<file path="src/rtl/regfile_wb_arbiter.sv">
// Writeback arbiter: two per-source FIFOs feed a round-robin arbiter that drives
// the single SIMD register-file write port through registered strobes.
module regfile_wb_arbiter #(
  parameter int registerSize  = 32,
  parameter int vectorSize    = 4,
  parameter int selectionBits = 2,
  parameter int fifoDepth     = 2
) (
  input  logic                                clk,
  input  logic                                reset,
  input  logic                                wbValid0,
  output logic                                wbReady0,
  input  logic                                wbIsVec0,
  input  logic [selectionBits-1:0]            wbReg0,
  input  logic [vectorSize*registerSize-1:0]  wbData0,
  input  logic                                wbValid1,
  output logic                                wbReady1,
  input  logic                                wbIsVec1,
  input  logic [selectionBits-1:0]            wbReg1,
  input  logic [vectorSize*registerSize-1:0]  wbData1,
  output logic                                regWrEnSc,
  output logic                                regWrEnVec,
  output logic [selectionBits-1:0]            regToWrite,
  output logic [vectorSize*registerSize-1:0]  dataIn,
  output logic                                busy
);

  localparam int unsigned DW = vectorSize * registerSize;
  localparam int unsigned PW = $clog2(fifoDepth);
  localparam int unsigned CW = PW + 1;
  localparam logic [CW-1:0] FULL = CW'(fifoDepth);

  typedef struct packed {
    logic                     is_vec;
    logic [selectionBits-1:0] dst;
    logic [DW-1:0]            data;
  } entry_t;

  entry_t          mem [2][fifoDepth];
  entry_t          in_entry [2];
  entry_t          head;
  logic            in_valid [2];
  logic            ready [2];
  logic            push [2];
  logic            pop [2];
  logic            not_empty [2];
  logic [PW-1:0]   wr_ptr [2];
  logic [PW-1:0]   rd_ptr [2];
  logic [CW-1:0]   count [2];
  logic            last_grant;
  logic            grant_valid;
  logic            grant_sel;

  always_comb begin
    in_valid[0] = wbValid0;
    in_valid[1] = wbValid1;
    in_entry[0] = '{is_vec: wbIsVec0, dst: wbReg0, data: wbData0};
    in_entry[1] = '{is_vec: wbIsVec1, dst: wbReg1, data: wbData1};
  end

  // Ready depends only on registered count, never on this cycle's pop.
  always_comb begin
    for (int unsigned i = 0; i < 2; i++) begin
      ready[i]     = (count[i] != FULL) && !reset;
      push[i]      = in_valid[i] && ready[i];
      not_empty[i] = (count[i] != '0);
    end
  end

  always_comb begin
    grant_valid = not_empty[0] || not_empty[1];
    grant_sel   = 1'b0;
    if (not_empty[0] && not_empty[1])
      grant_sel = ~last_grant;
    else if (not_empty[1])
      grant_sel = 1'b1;
    pop[0] = grant_valid && !grant_sel;
    pop[1] = grant_valid && grant_sel;
    head   = mem[grant_sel][rd_ptr[grant_sel]];
  end

  always_ff @(posedge clk) begin
    for (int unsigned i = 0; i < 2; i++) begin
      if (push[i])
        mem[i][wr_ptr[i]] <= in_entry[i];
    end
  end

  always_ff @(posedge clk or posedge reset) begin
    if (reset) begin
      for (int unsigned i = 0; i < 2; i++) begin
        wr_ptr[i] <= '0;
        rd_ptr[i] <= '0;
        count[i]  <= '0;
      end
      last_grant <= 1'b1;
      regWrEnSc  <= 1'b0;
      regWrEnVec <= 1'b0;
      regToWrite <= '0;
      dataIn     <= '0;
    end else begin
      // Pointers wrap naturally since fifoDepth is a power of two.
      for (int unsigned i = 0; i < 2; i++) begin
        if (push[i])
          wr_ptr[i] <= wr_ptr[i] + 1'b1;
        if (pop[i])
          rd_ptr[i] <= rd_ptr[i] + 1'b1;
        if (push[i] && !pop[i])
          count[i] <= count[i] + 1'b1;
        else if (!push[i] && pop[i])
          count[i] <= count[i] - 1'b1;
      end
      if (grant_valid) begin
        last_grant <= grant_sel;
        regWrEnVec <= head.is_vec;
        regWrEnSc  <= !head.is_vec;
        regToWrite <= head.dst;
        dataIn     <= head.data;
      end else begin
        regWrEnVec <= 1'b0;
        regWrEnSc  <= 1'b0;
      end
    end
  end

  assign wbReady0 = ready[0];
  assign wbReady1 = ready[1];
  assign busy     = not_empty[0] || not_empty[1] || regWrEnSc || regWrEnVec;

endmodule

</file>
<file path="config.mk">
export PLATFORM = asap7
export DESIGN_NAME = regfile_wb_arbiter
export DESIGN_NICKNAME = d
export VERILOG_FILES = /design/src/rtl/regfile_wb_arbiter.sv
export SDC_FILE = /design/constraint.sdc
export NUM_CORES = 1
export LEC_CHECK = 0
export BUFFER_PORTS_ARGS = -buffer_cell BUFx4_ASAP7_75t_R
export CAP_MARGIN = 20
export CORE_MARGIN = 2.5
export CORE_UTILIZATION = 59
export CORNER = BC
export DETAILED_ROUTE_END_ITERATION = 8
export PLACE_DENSITY = 0.82
export SLEW_MARGIN = 0
export SYNTH_ARGS = -nofsm -noshare
export SYNTH_HDL_FRONTEND = slang
export SYNTH_SLANG_ARGS = --single-unit
</file>
<file path="constraint.sdc">
# times in ps, capacitances in fF
create_clock -name clk -period 340 [get_ports clk]
set_clock_uncertainty 5 [all_clocks]
set_input_delay 34 -clock clk [delete_from_list [all_inputs] [get_ports clk]]
set_output_delay 34 -clock clk [all_outputs]
set_load 2 [all_outputs]
</file>
==> results of run 1 <==
==> cells in the final DEF (no fill, tap or decap), types with 7 or more instances in the layout <==
cell | Yosys | final
AND2x2 | 261 | 261
OA211x2 | 132 | 132
TIEHIx1 | 1 | 141
AO21x1 | 393 | 392
AOI21x1 | 392 | 392
BUFx2 | 248 | 768
DFFASRHQNx1 | 141 | 141
XNOR2x2 | 10 | 10
OA21x2 | 265 | 265
OR3x1 | 262 | 262
BUFx4 | 0 | 401
BUFx3 | 35 | 26
DFFHQNx1 | 524 | 524
AO221x1 | 130 | 130
BUFx6f | 18 | 28
BUFx8 | 0 | 7
BUFx16f | 0 | 34
INVx3 | 1 | 10
INVx1 | 404 | 402
==> state kept, by name, indices dropped and copies added, names as in the netlist <==
register	cells
count	4
last_grant	1
regToWrite	2
rd_ptr	2
mem	524
regWrEnSc	1
dataIn	128
regWrEnVec	1
wr_ptr	2
==> stage by stage <==
step | utilization, % | instance area (um2) | setup WS [ps]
floorplan | - | 446 | 38.1
global placement | 64.8 | 477 | 77.7
detailed placement | 64.8 | 477 | 66.9
CTS | 74.1 | 546 | 4.65
global route | 74.3 | 547 | 1.42
finish | 74.3 | 547 | 21.0
==> report_power, final <==
part | leakage, nW | switching, mW | total (mW) | internal, mW
registers | 95.9 | 1.10 | 6.88 | 5.78
clock network | 13.1 | 1.06 | 2.11 | 1.05
logic | 191 | 4.34 | 9.48 | 5.14
total | 300 | 6.50 | 18.5 | 12.0
==> cell type report <==
cell class / count / area [um2] / share of cell area, %
inverters: 405 / 17.8 / 3.25
flip-flops and latches: 665 / 206 / 37.7
clock buffers: 51 / 12.6 / 2.31
repair buffers: 1217 / 104 / 18.9
tie cells: 141 / 6.17 / 1.13
multi-input cells: 1869 / 192 / 35.1
well taps: 251 / 7.32 / 1.34
clock inverters: 12 / 1.44 / 0.264
==> logic make-up after synthesis <==
| kind of cell | count (synthesis) | share of synthesized area [%] |
|---|---|---|
| xor+xnor | 10 | 0.364 |
| compound gates | 1318 | 32.4 |
| simple gates | 541 | 10.8 |
| flops | 665 | 46.9 |
| buf+inv | 708 | 9.52 |
| other cells | 1 | 0.00994 |
==> critical path, delay by kind of cell, from the launching register on <==
kind,cells,cell delay [ps]
buffers and inverters,3,61
DFF,1,56
and+or+nand+nor,3,87
==> repair_timing <==
| item | in CTS | in global routing |
|---|---|---|
| hold buffers | 747 | 13 |
| setup endpoints to repair | 0 | 0 |
| endpoints found under the hold margin | 552 | 14 |
==> worst paths after layout <==
kind / cells after the start / endpoint / slack [ps] / start
max: 6 / busy / 21 / count[0]
min: 4 / mem[0][57] / 3 / wbData0[57]
max reg2reg: 6 / dataIn[121] / 39 / rd_ptr[1]
min reg2reg: 1 / dataIn[35] / 34 / dataIn[35]
max in group asynchronous: 5 / dataIn[19] / 202 / reset
min in group asynchronous: 4 / count[2] / 6 / reset
==> per-layer routing <==
metal	global-route usage (%)	up-vias	routed length (um)
M6	0	0	0
M4	4.60	427	2110
M1	-	13074	-
M5	3.74	4	588
M3	29.8	3529	6310
M2	30.2	18916	3610
M7	0	-	0
==> results.ini, run 1 <==
[layout]
drive_gt1_share_pct=45.0
nets=4600
instances_no_fill=4611
final.fill_count=3060
antennaDiodeCount=0
layout-area-overhead-vs-synth_pct=24.4

[clock_network]
ctsRootBufferMaster=BUFx8
numCtsBuffers=35
cts_num_sinks=665
cts_setup_buffers=0
clkTransAtPathRegs_ps=18
cts_tree=built
ctsLongestPathBuffers=3
clock_tree.htree_level_count=2
cts_repair_resize_count=0
insertion_delay_ps=71

[timing]
setup_viol=0
slew-limit-headroom_pct=8.95
fin_setup_tns_ps=0
min_period_over_period_pct=93.8
final_hold_violation_count=0
rsz0062_at_grt=false
final.hold.worst_slack_ps=3.22
finalWorstPathRequiredPeriod_ps=319
max_clock_freq_mhz=3130
pin_slew_with_the_least_headroom_to_its_limit_ps=291
timing.final.max_slew_violations=0

[worst_setup_path]
worst-endpoint-required_ps=301
worstSetupPathType=reg2out
crit_slowest_cell=DFFASRHQNx1
max_stage_delay_ps=56
timing.critical_path.cells=NAND2x2 > BUFx3 > NOR2x2 > AND3x1 > INVx1 > BUFx4
worst_setup_path_end_kind=primary output
start_kind=flop
path_max_fanout=50
worst-endpoint-arrival_ps=280

[die]
fp.dieH_um=32.3
core_area_um2=736
die_ar_um2=1040
start_util_pct=59.8
die_x_um=32.3
ioPinCount=401
floorplan.rows=100

[synth]
synthCells=3243
postSynthRegisterBits=665
count_of_yosys_warnings_during_synthesis=1
netlist_top_cells_count=DFFHQNx1, INVx1, AO21x1, AOI21x1, OA21x2
synth_top_area_share_pct=34.7
post_synth_instance_area_um2=440
ys_async_sr_fraction_pct=21.2
most_common_cell_in_the_synthesized_netlist=DFFHQNx1
ys_types=31
synth.yosys.seq_area_share_pct=46.9
synth_top_area_cells=DFFHQNx1, DFFASRHQNx1, AOI21x1
postSynth.topFlopCell=DFFHQNx1
syn-mean-instance-area_um2=0.136
synth_largest_area_cell=DFFHQNx1

[power]
power_density_nw_per_um2=33700
worst_ir_drop_vdd_mv=17.2
leakagePower_nw=300
fin_total_pwr_mw=18.5

[placement]
place_hpwl_um=7590
buffer_ports.inserted=400
globalplace.congestion=0.557
place_inst=3786

[routing]
totalWireLength_um=12600
drt-pass1-iter-count=6
detail_route.drc_violations=0
routed-via-count=35950
drt_first_iter_violations=963
ant_nets=0
vias_per_cell=7.80
wl_per_cell_um=2.73

[outcome]
status=complete, no violations

[grt]
grt_pass1_wl_um=19000
grt_overflow_total=0
via_count_of_the_first_global_routing_pass=33555
grt_util_all_layers_pct=14.0
grt_start_max_net_pins=134

[job]
max_capacitance_violation_total=0

[worst_hold_path]
timing.hold.worst.class=in2reg

(Power assumes the default switching activity.)
==> inputs of run 2 (changes only) <==
--- a/config.mk
+++ b/config.mk
@@ -8,11 +8,12 @@
 export BUFFER_PORTS_ARGS = -buffer_cell BUFx4_ASAP7_75t_R
 export CAP_MARGIN = 20
 export CORE_MARGIN = 2.5
-export CORE_UTILIZATION = 59
+export CORE_UTILIZATION = 53
 export CORNER = BC
 export DETAILED_ROUTE_END_ITERATION = 8
-export PLACE_DENSITY = 0.82
+export PLACE_DENSITY = 0.78
 export SLEW_MARGIN = 0
 export SYNTH_ARGS = -nofsm -noshare
 export SYNTH_HDL_FRONTEND = slang
 export SYNTH_SLANG_ARGS = --single-unit
+export TNS_END_PERCENT = 5
==> constraint.sdc (replaced) <==
# times in ps, capacitances in fF
create_clock -name clk -period 260 [get_ports clk]
set_clock_uncertainty 5 [all_clocks]
set_input_delay 26 -clock clk [delete_from_list [all_inputs] [get_ports clk]]
set_output_delay 26 -clock clk [all_outputs]
set_load 2 [all_outputs]
==> results.ini, run 2 (same netlist as run 1, synthesis figures left out) <==
[routing]
vias_per_cell=7.56  ; -3.0%
m4_layer_wire_length_in_the_routed_design_um=1760  ; -17%
drt-pass1-iter-count=5  ; -1
m3RoutedLength_um=6230  ; -1.2%
routed-via-count=35998  ; +0.13%
wl_per_cell_um=2.60  ; -4.9%
wl_m2_um=3990  ; +11%
totalWireLength_um=12400  ; -1.8%
ant_nets=0  ; unchanged
detail_route.drc_violations=0  ; unchanged
drt_first_iter_violations=1083  ; +12%

[layout]
final_common_cell=BUFx2
most-common-layout-cells=BUFx2, DFFHQNx1, INVx1, BUFx4
nets=4736  ; +3.0%
final_design_area_no_fill_um2=561  ; +2.5%
layout-area-overhead-vs-synth_pct=27.5
largest_reg_flops=524  ; unchanged
antennaDiodeCount=0  ; unchanged
drive_gt1_share_pct=46.7  ; +1.7 points

[power]
power_density_nw_per_um2=43900  ; +30%
leakagePower_nw=312  ; +4.1%
fin_total_pwr_mw=24.6  ; +33%
worst_ir_drop_vdd_mv=14.0  ; -18%

[worst_setup_path]
timing.critical_path.from=count[1]
worst-endpoint-arrival_ps=301  ; +21 ps
worst-endpoint-required_ps=308  ; +7 ps
crit_slowest_cell=OA211x2
path_max_fanout=64  ; +28%
r2r_cells=5  ; -1
r2r-start=count[1]
worstSetupPathType=reg2reg
setup.reg_to_reg.worst_slack_ps=7  ; -32 ps
max_stage_delay_ps=57  ; about the same
start_kind=flop
timing.critical_path.cells=NAND2x2 > OR2x2 > BUFx3 > OA211x2 > AOI21x1
cp.buffers_inverters=1  ; -2
timing.rr.end=dataIn[105]
worst_setup_path_end_kind=flop
path_delay_family=compound AO/OA/AOI/OAI gates

[timing]
final.setup.worst_slack_ps=7.29  ; -13.7 ps
timing.final.max_slew_violations=0  ; unchanged
finalWorstPathRequiredPeriod_ps=253
slew-limit-headroom_pct=0.268  ; -8.7 points
setup_viol=0  ; unchanged
max_clock_freq_mhz=3960
min_period_over_period_pct=97.2
final_hold_violation_count=0  ; unchanged
pin_slew_with_the_least_headroom_to_its_limit_ps=319  ; +27.8 ps

[placement]
place_ws_ps=12.4  ; -54.5 ps
globalplace.congestion=0.572  ; +2.7%
place_hpwl_um=8080  ; +6.4%
placed_cell_area_um2=486  ; +1.7%
buffer_ports.inserted=400  ; unchanged

[clock_network]
clkTransAtPathRegs_ps=18  ; about the same
ctsLongestPathBuffers=3  ; unchanged
cts_num_sinks=665  ; unchanged
numCtsBuffers=35  ; unchanged
clock_tree.htree_level_count=2  ; unchanged
ctsRootBufferMaster=BUFx8
insertion_delay_ps=72  ; about the same
cts_tree=built

[grt]
via_count_of_the_first_global_routing_pass=32797  ; -2.3%
grt_pass1_wl_um=18400  ; -3.1%
grt_start_max_net_pins=111  ; -17%
grt_m4_usage_pct=3.93  ; -0.67 points
grt_util_all_layers_pct=12.4  ; -1.7 points
grt_overflow_total=0  ; unchanged
globalRoute.busiestLayer=M2
use_m2_pct=27.3  ; -2.9 points
groute.layer.m3.usage_pct=26.2  ; -3.6 points

[job]
max_capacitance_violation_total=0  ; unchanged

[die]
core_area_um2=814  ; +11%
fp.dieH_um=33.8  ; +4.7%
start_util_pct=54.0  ; -5.7 points
floorplan.rows=105  ; +5.0%
die_ar_um2=1140  ; +9.5%
ioPinCount=401  ; unchanged
die_x_um=33.8  ; +4.7%

[worst_hold_path]
worst_hold_path.endpoint=mem[1][246]
hold_wc_startpoint=wbData1[115]
timing.hold.worst.class=in2reg
hold_path_depth=5  ; +1

[outcome]
status=complete, no violations

[run 2: cell count changes in the layout (fill, tap and decap cells not counted), sizes merged]
cell,before,now
CKINVDC,2,1
BUF,1268,1405
[run 2: worst reg2reg max path, stage delays in order, from the launching register on]
cell	delay, ps
DFFASRHQNx1	54
NAND2x2	17
OR2x2	29
BUFx3	42
OA211x2	79
AOI21x1	10
[run 2: timing repair]
action | CTS | global route
gates cloned | 0 | 1
gates resized for setup | 0 | 4
setup endpoints to repair | 1 | 88
setup buffers | 1 | 9
hold endpoints to repair | 590 | 94
pin swaps | 1 | 18
hold buffers | 787 | 30
[run 2: area by class of cell]
type | count | area, um2
clock buffer | 52 | 13.6
clock inverter | 11 | 1.14
fill | 3761 | 253
inverter | 405 | 17.8
multi-input combinational | 1869 | 192
sequential | 665 | 206
tap | 263 | 7.67
tie | 141 | 6.17
timing repair buffer | 1353 | 116
[run 2: how the worst max path moves through the flow]
stage	end	depth (start not counted)
floorplan	mem[0][191]	7
global placement	dataIn[107]	5
detailed placement	dataIn[101]	5
CTS	busy	5
global route	busy	6
finish	dataIn[105]	5
[run 2: metal layers]
metal | vias to the layer above | share of wire (%)
M1 | 13346 | -
M2 | 19328 | 32
M3 | 2980 | 50
M4 | 344 | 14
M5 | 0 | 3.3
M6 | 0 | 0
M7 | - | 0
[run 2: power by group]
group	internal, mW	total [mW]	switching (mW)	leakage [nW]
clock network	1.49	2.88	1.39	14.1
logic	7.03	12.8	5.73	202
registers	7.56	8.98	1.42	95.9
total	16.1	24.6	8.54	312
[run 2: per-stage QoR]
step,std cells,utilization (%),setup TNS (ps),hold WS [ps]
CTS,4719,68.5,0,-20.5
global route,4759,68.9,-0.918,-1.33
finish,4759,68.9,0,3.31
floorplan,3383,-,0,24.6
detailed placement,3868,59.6,0,34.3
global placement,3868,59.6,0,34.2
==> inputs of run 3 (changes only) <==
--- a/config.mk
+++ b/config.mk
@@ -12,6 +12,7 @@
 export CORNER = BC
 export DETAILED_ROUTE_END_ITERATION = 8
 export PLACE_DENSITY = 0.78
+export SETUP_SLACK_MARGIN = 50.0
 export SLEW_MARGIN = 0
 export SYNTH_ARGS = -nofsm -noshare
 export SYNTH_HDL_FRONTEND = slang
==> results.ini, run 3 (same netlist as run 1, synthesis figures left out) <==
[outcome]
status=finished with violations
violated_checks=max-slew violations, negative setup slack

[routing]
m4_layer_wire_length_in_the_routed_design_um=2010  ; +15%
wl_per_cell_um=2.76  ; +6.0%
wl_m2_um=4090  ; +2.6%
drt-pass1-iter-count=5  ; unchanged
detail_route.drc_violations=0  ; unchanged
m3RoutedLength_um=6690  ; +7.3%
drt_first_iter_violations=1207  ; +11%
ant_nets=0  ; unchanged
routed-via-count=37336  ; +3.7%
totalWireLength_um=13500  ; +8.7%
highest_layer=M6
vias_per_cell=7.65  ; +1.1%

[grt]
grt_start_max_net_pins=89  ; -20%
grt_util_all_layers_pct=12.9  ; +0.53 points
via_count_of_the_first_global_routing_pass=32713  ; -0.26%
grt_pass1_wl_um=19000  ; +3.5%
grt_overflow_total=0  ; unchanged

[worst_setup_path]
worstSetupPathType=reg2reg
start_kind=flop
worst-endpoint-arrival_ps=384  ; +83 ps
timing.critical_path.cells=BUFx24 > AND2x2 > AO21x1 > OA211x2 > AOI21x1
worst-endpoint-required_ps=308  ; about the same
max_stage_delay_ps=60  ; +3 ps
worst_setup_path_end_kind=flop
crit_slowest_cell=AND2x2
path_max_fanout=88  ; +38%

[layout]
final_common_cell=BUFx2
final.fill_count=3331  ; -11%
drive_gt1_share_pct=48.1  ; +1.4 points
layout-area-overhead-vs-synth_pct=30.1
antennaDiodeCount=0  ; unchanged
area_of_combinational_cells_with_multiple_inputs_um2=192  ; +0.17%
regArea_um2=206  ; unchanged
nets=4857  ; +2.6%
most-common-layout-cells=BUFx2, DFFHQNx1, BUFx4, INVx1
largest_reg_flops=524  ; unchanged

[worst_hold_path]
timing.hold.worst.class=in2reg

[clock_network]
clkTransAtPathRegs_ps=24  ; +7 ps
insertion_delay_ps=76  ; +4 ps
clock_tree.htree_level_count=2  ; unchanged
cts_num_sinks=665  ; unchanged
ctsRootBufferMaster=BUFx8
numCtsBuffers=36  ; +2.9%
ctsLongestPathBuffers=3  ; unchanged
cts_tree=built

[placement]
globalplace.congestion=0.572  ; about the same
buffer_ports.inserted=400  ; unchanged
place_hpwl_um=8080  ; about the same
place_ws_ps=28.0  ; +15.6 ps

[timing]
pin_slew_with_the_least_headroom_to_its_limit_ps=354  ; +34.9 ps
finalWorstPathRequiredPeriod_ps=336  ; +83.2 ps
final.setup.worst_slack_ps=-75.9  ; -83.2 ps
timing.final.max_slew_violations=29  ; +29
min_period_over_period_pct=129  ; +32 points
setup_viol=56  ; +56
rsz0062_at_grt=true
final_hold_violation_count=0  ; unchanged
fin_setup_tns_ps=-2834  ; -2834 ps
max_clock_freq_mhz=2980  ; -25%
slew-limit-headroom_pct=-10.6  ; -11 points

[job]
max_capacitance_violation_total=0  ; unchanged

[die]
start_util_pct=54.0  ; unchanged
fp.dieH_um=33.8  ; unchanged
ioPinCount=401  ; unchanged
die_ar_um2=1140  ; unchanged
die_x_um=33.8  ; unchanged
core_area_um2=814  ; unchanged
floorplan.rows=105  ; unchanged

[power]
worst_ir_drop_vdd_mv=14.6  ; +3.9%
leakagePower_nw=322  ; +3.0%
power_density_nw_per_um2=42400  ; -3.2%
fin_total_pwr_mw=24.3  ; -1.3%

run 3: routing by layer:
metal | global-route usage [%] | up-vias
M7 | 0 | -
M6 | 0 | 0
M5 | 3.67 | 8
M4 | 4.12 | 473
M3 | 26.9 | 3592
M2 | 28.0 | 19675
M1 | - | 13588
run 3: what timing repair did:
item / in CTS / in global routing
hold buffers: 789 / 130
endpoints found under the setup margin: 309 / 571
cloned: 0 / 7
pin swaps: 21 / 33
endpoints found under the hold margin: 563 / 146
setup buffers: 16 / 14
resized for setup: 13 / 23
run 3: critical path: cells and delay by family, from the launching register on:
family	cells	cell delay, ps
and+or+nand+nor	1	60
DFF	1	58
AOI/OAI and AO/OA	3	55
buffers and inverters	1	31
run 3: where the power goes:
group	leakage [nW]	switching [mW]	internal, mW
combinational	212	5.70	6.72
clock	14.0	1.43	1.44
sequential	95.9	1.46	7.56
run 3: final timing paths:
kind                                  start          end  slack, ps  cells past startpoint
worst max-delay path              rd_ptr[0]  dataIn[124]        -76                      5
worst min-delay path            wbData1[95]  mem[1][226]          3                      5
worst max register to register    rd_ptr[0]  dataIn[124]        -76                      5
worst min register to register   dataIn[16]   dataIn[16]         34                      1
max in group asynchronous             reset  dataIn[104]        143                      5
min in group asynchronous             reset   dataIn[33]         11                      5
run 3: area by class of cell:
cell class                 count  share of cell area (%)
tap                          263                    1.34
tie                          141                    1.08
multi-input combinational   1869                    33.6
sequential                   665                    36.0
inverter                     405                    3.16
timing repair buffer        1473                    22.2
clock inverter                14                   0.280
clock buffer                  50                    2.28
run 3: metrics by stage:
step	instances	instance area [um2]	util, %	hold WS, ps
after global placement	3860	485	59.6	34.2
after detailed placement	3860	485	59.6	34.3
after CTS	4729	560	68.8	-15.3
after floorplan	3383	446	-	24.6
final	4880	573	70.3	2.63
after global routing	4880	573	70.3	-0.323
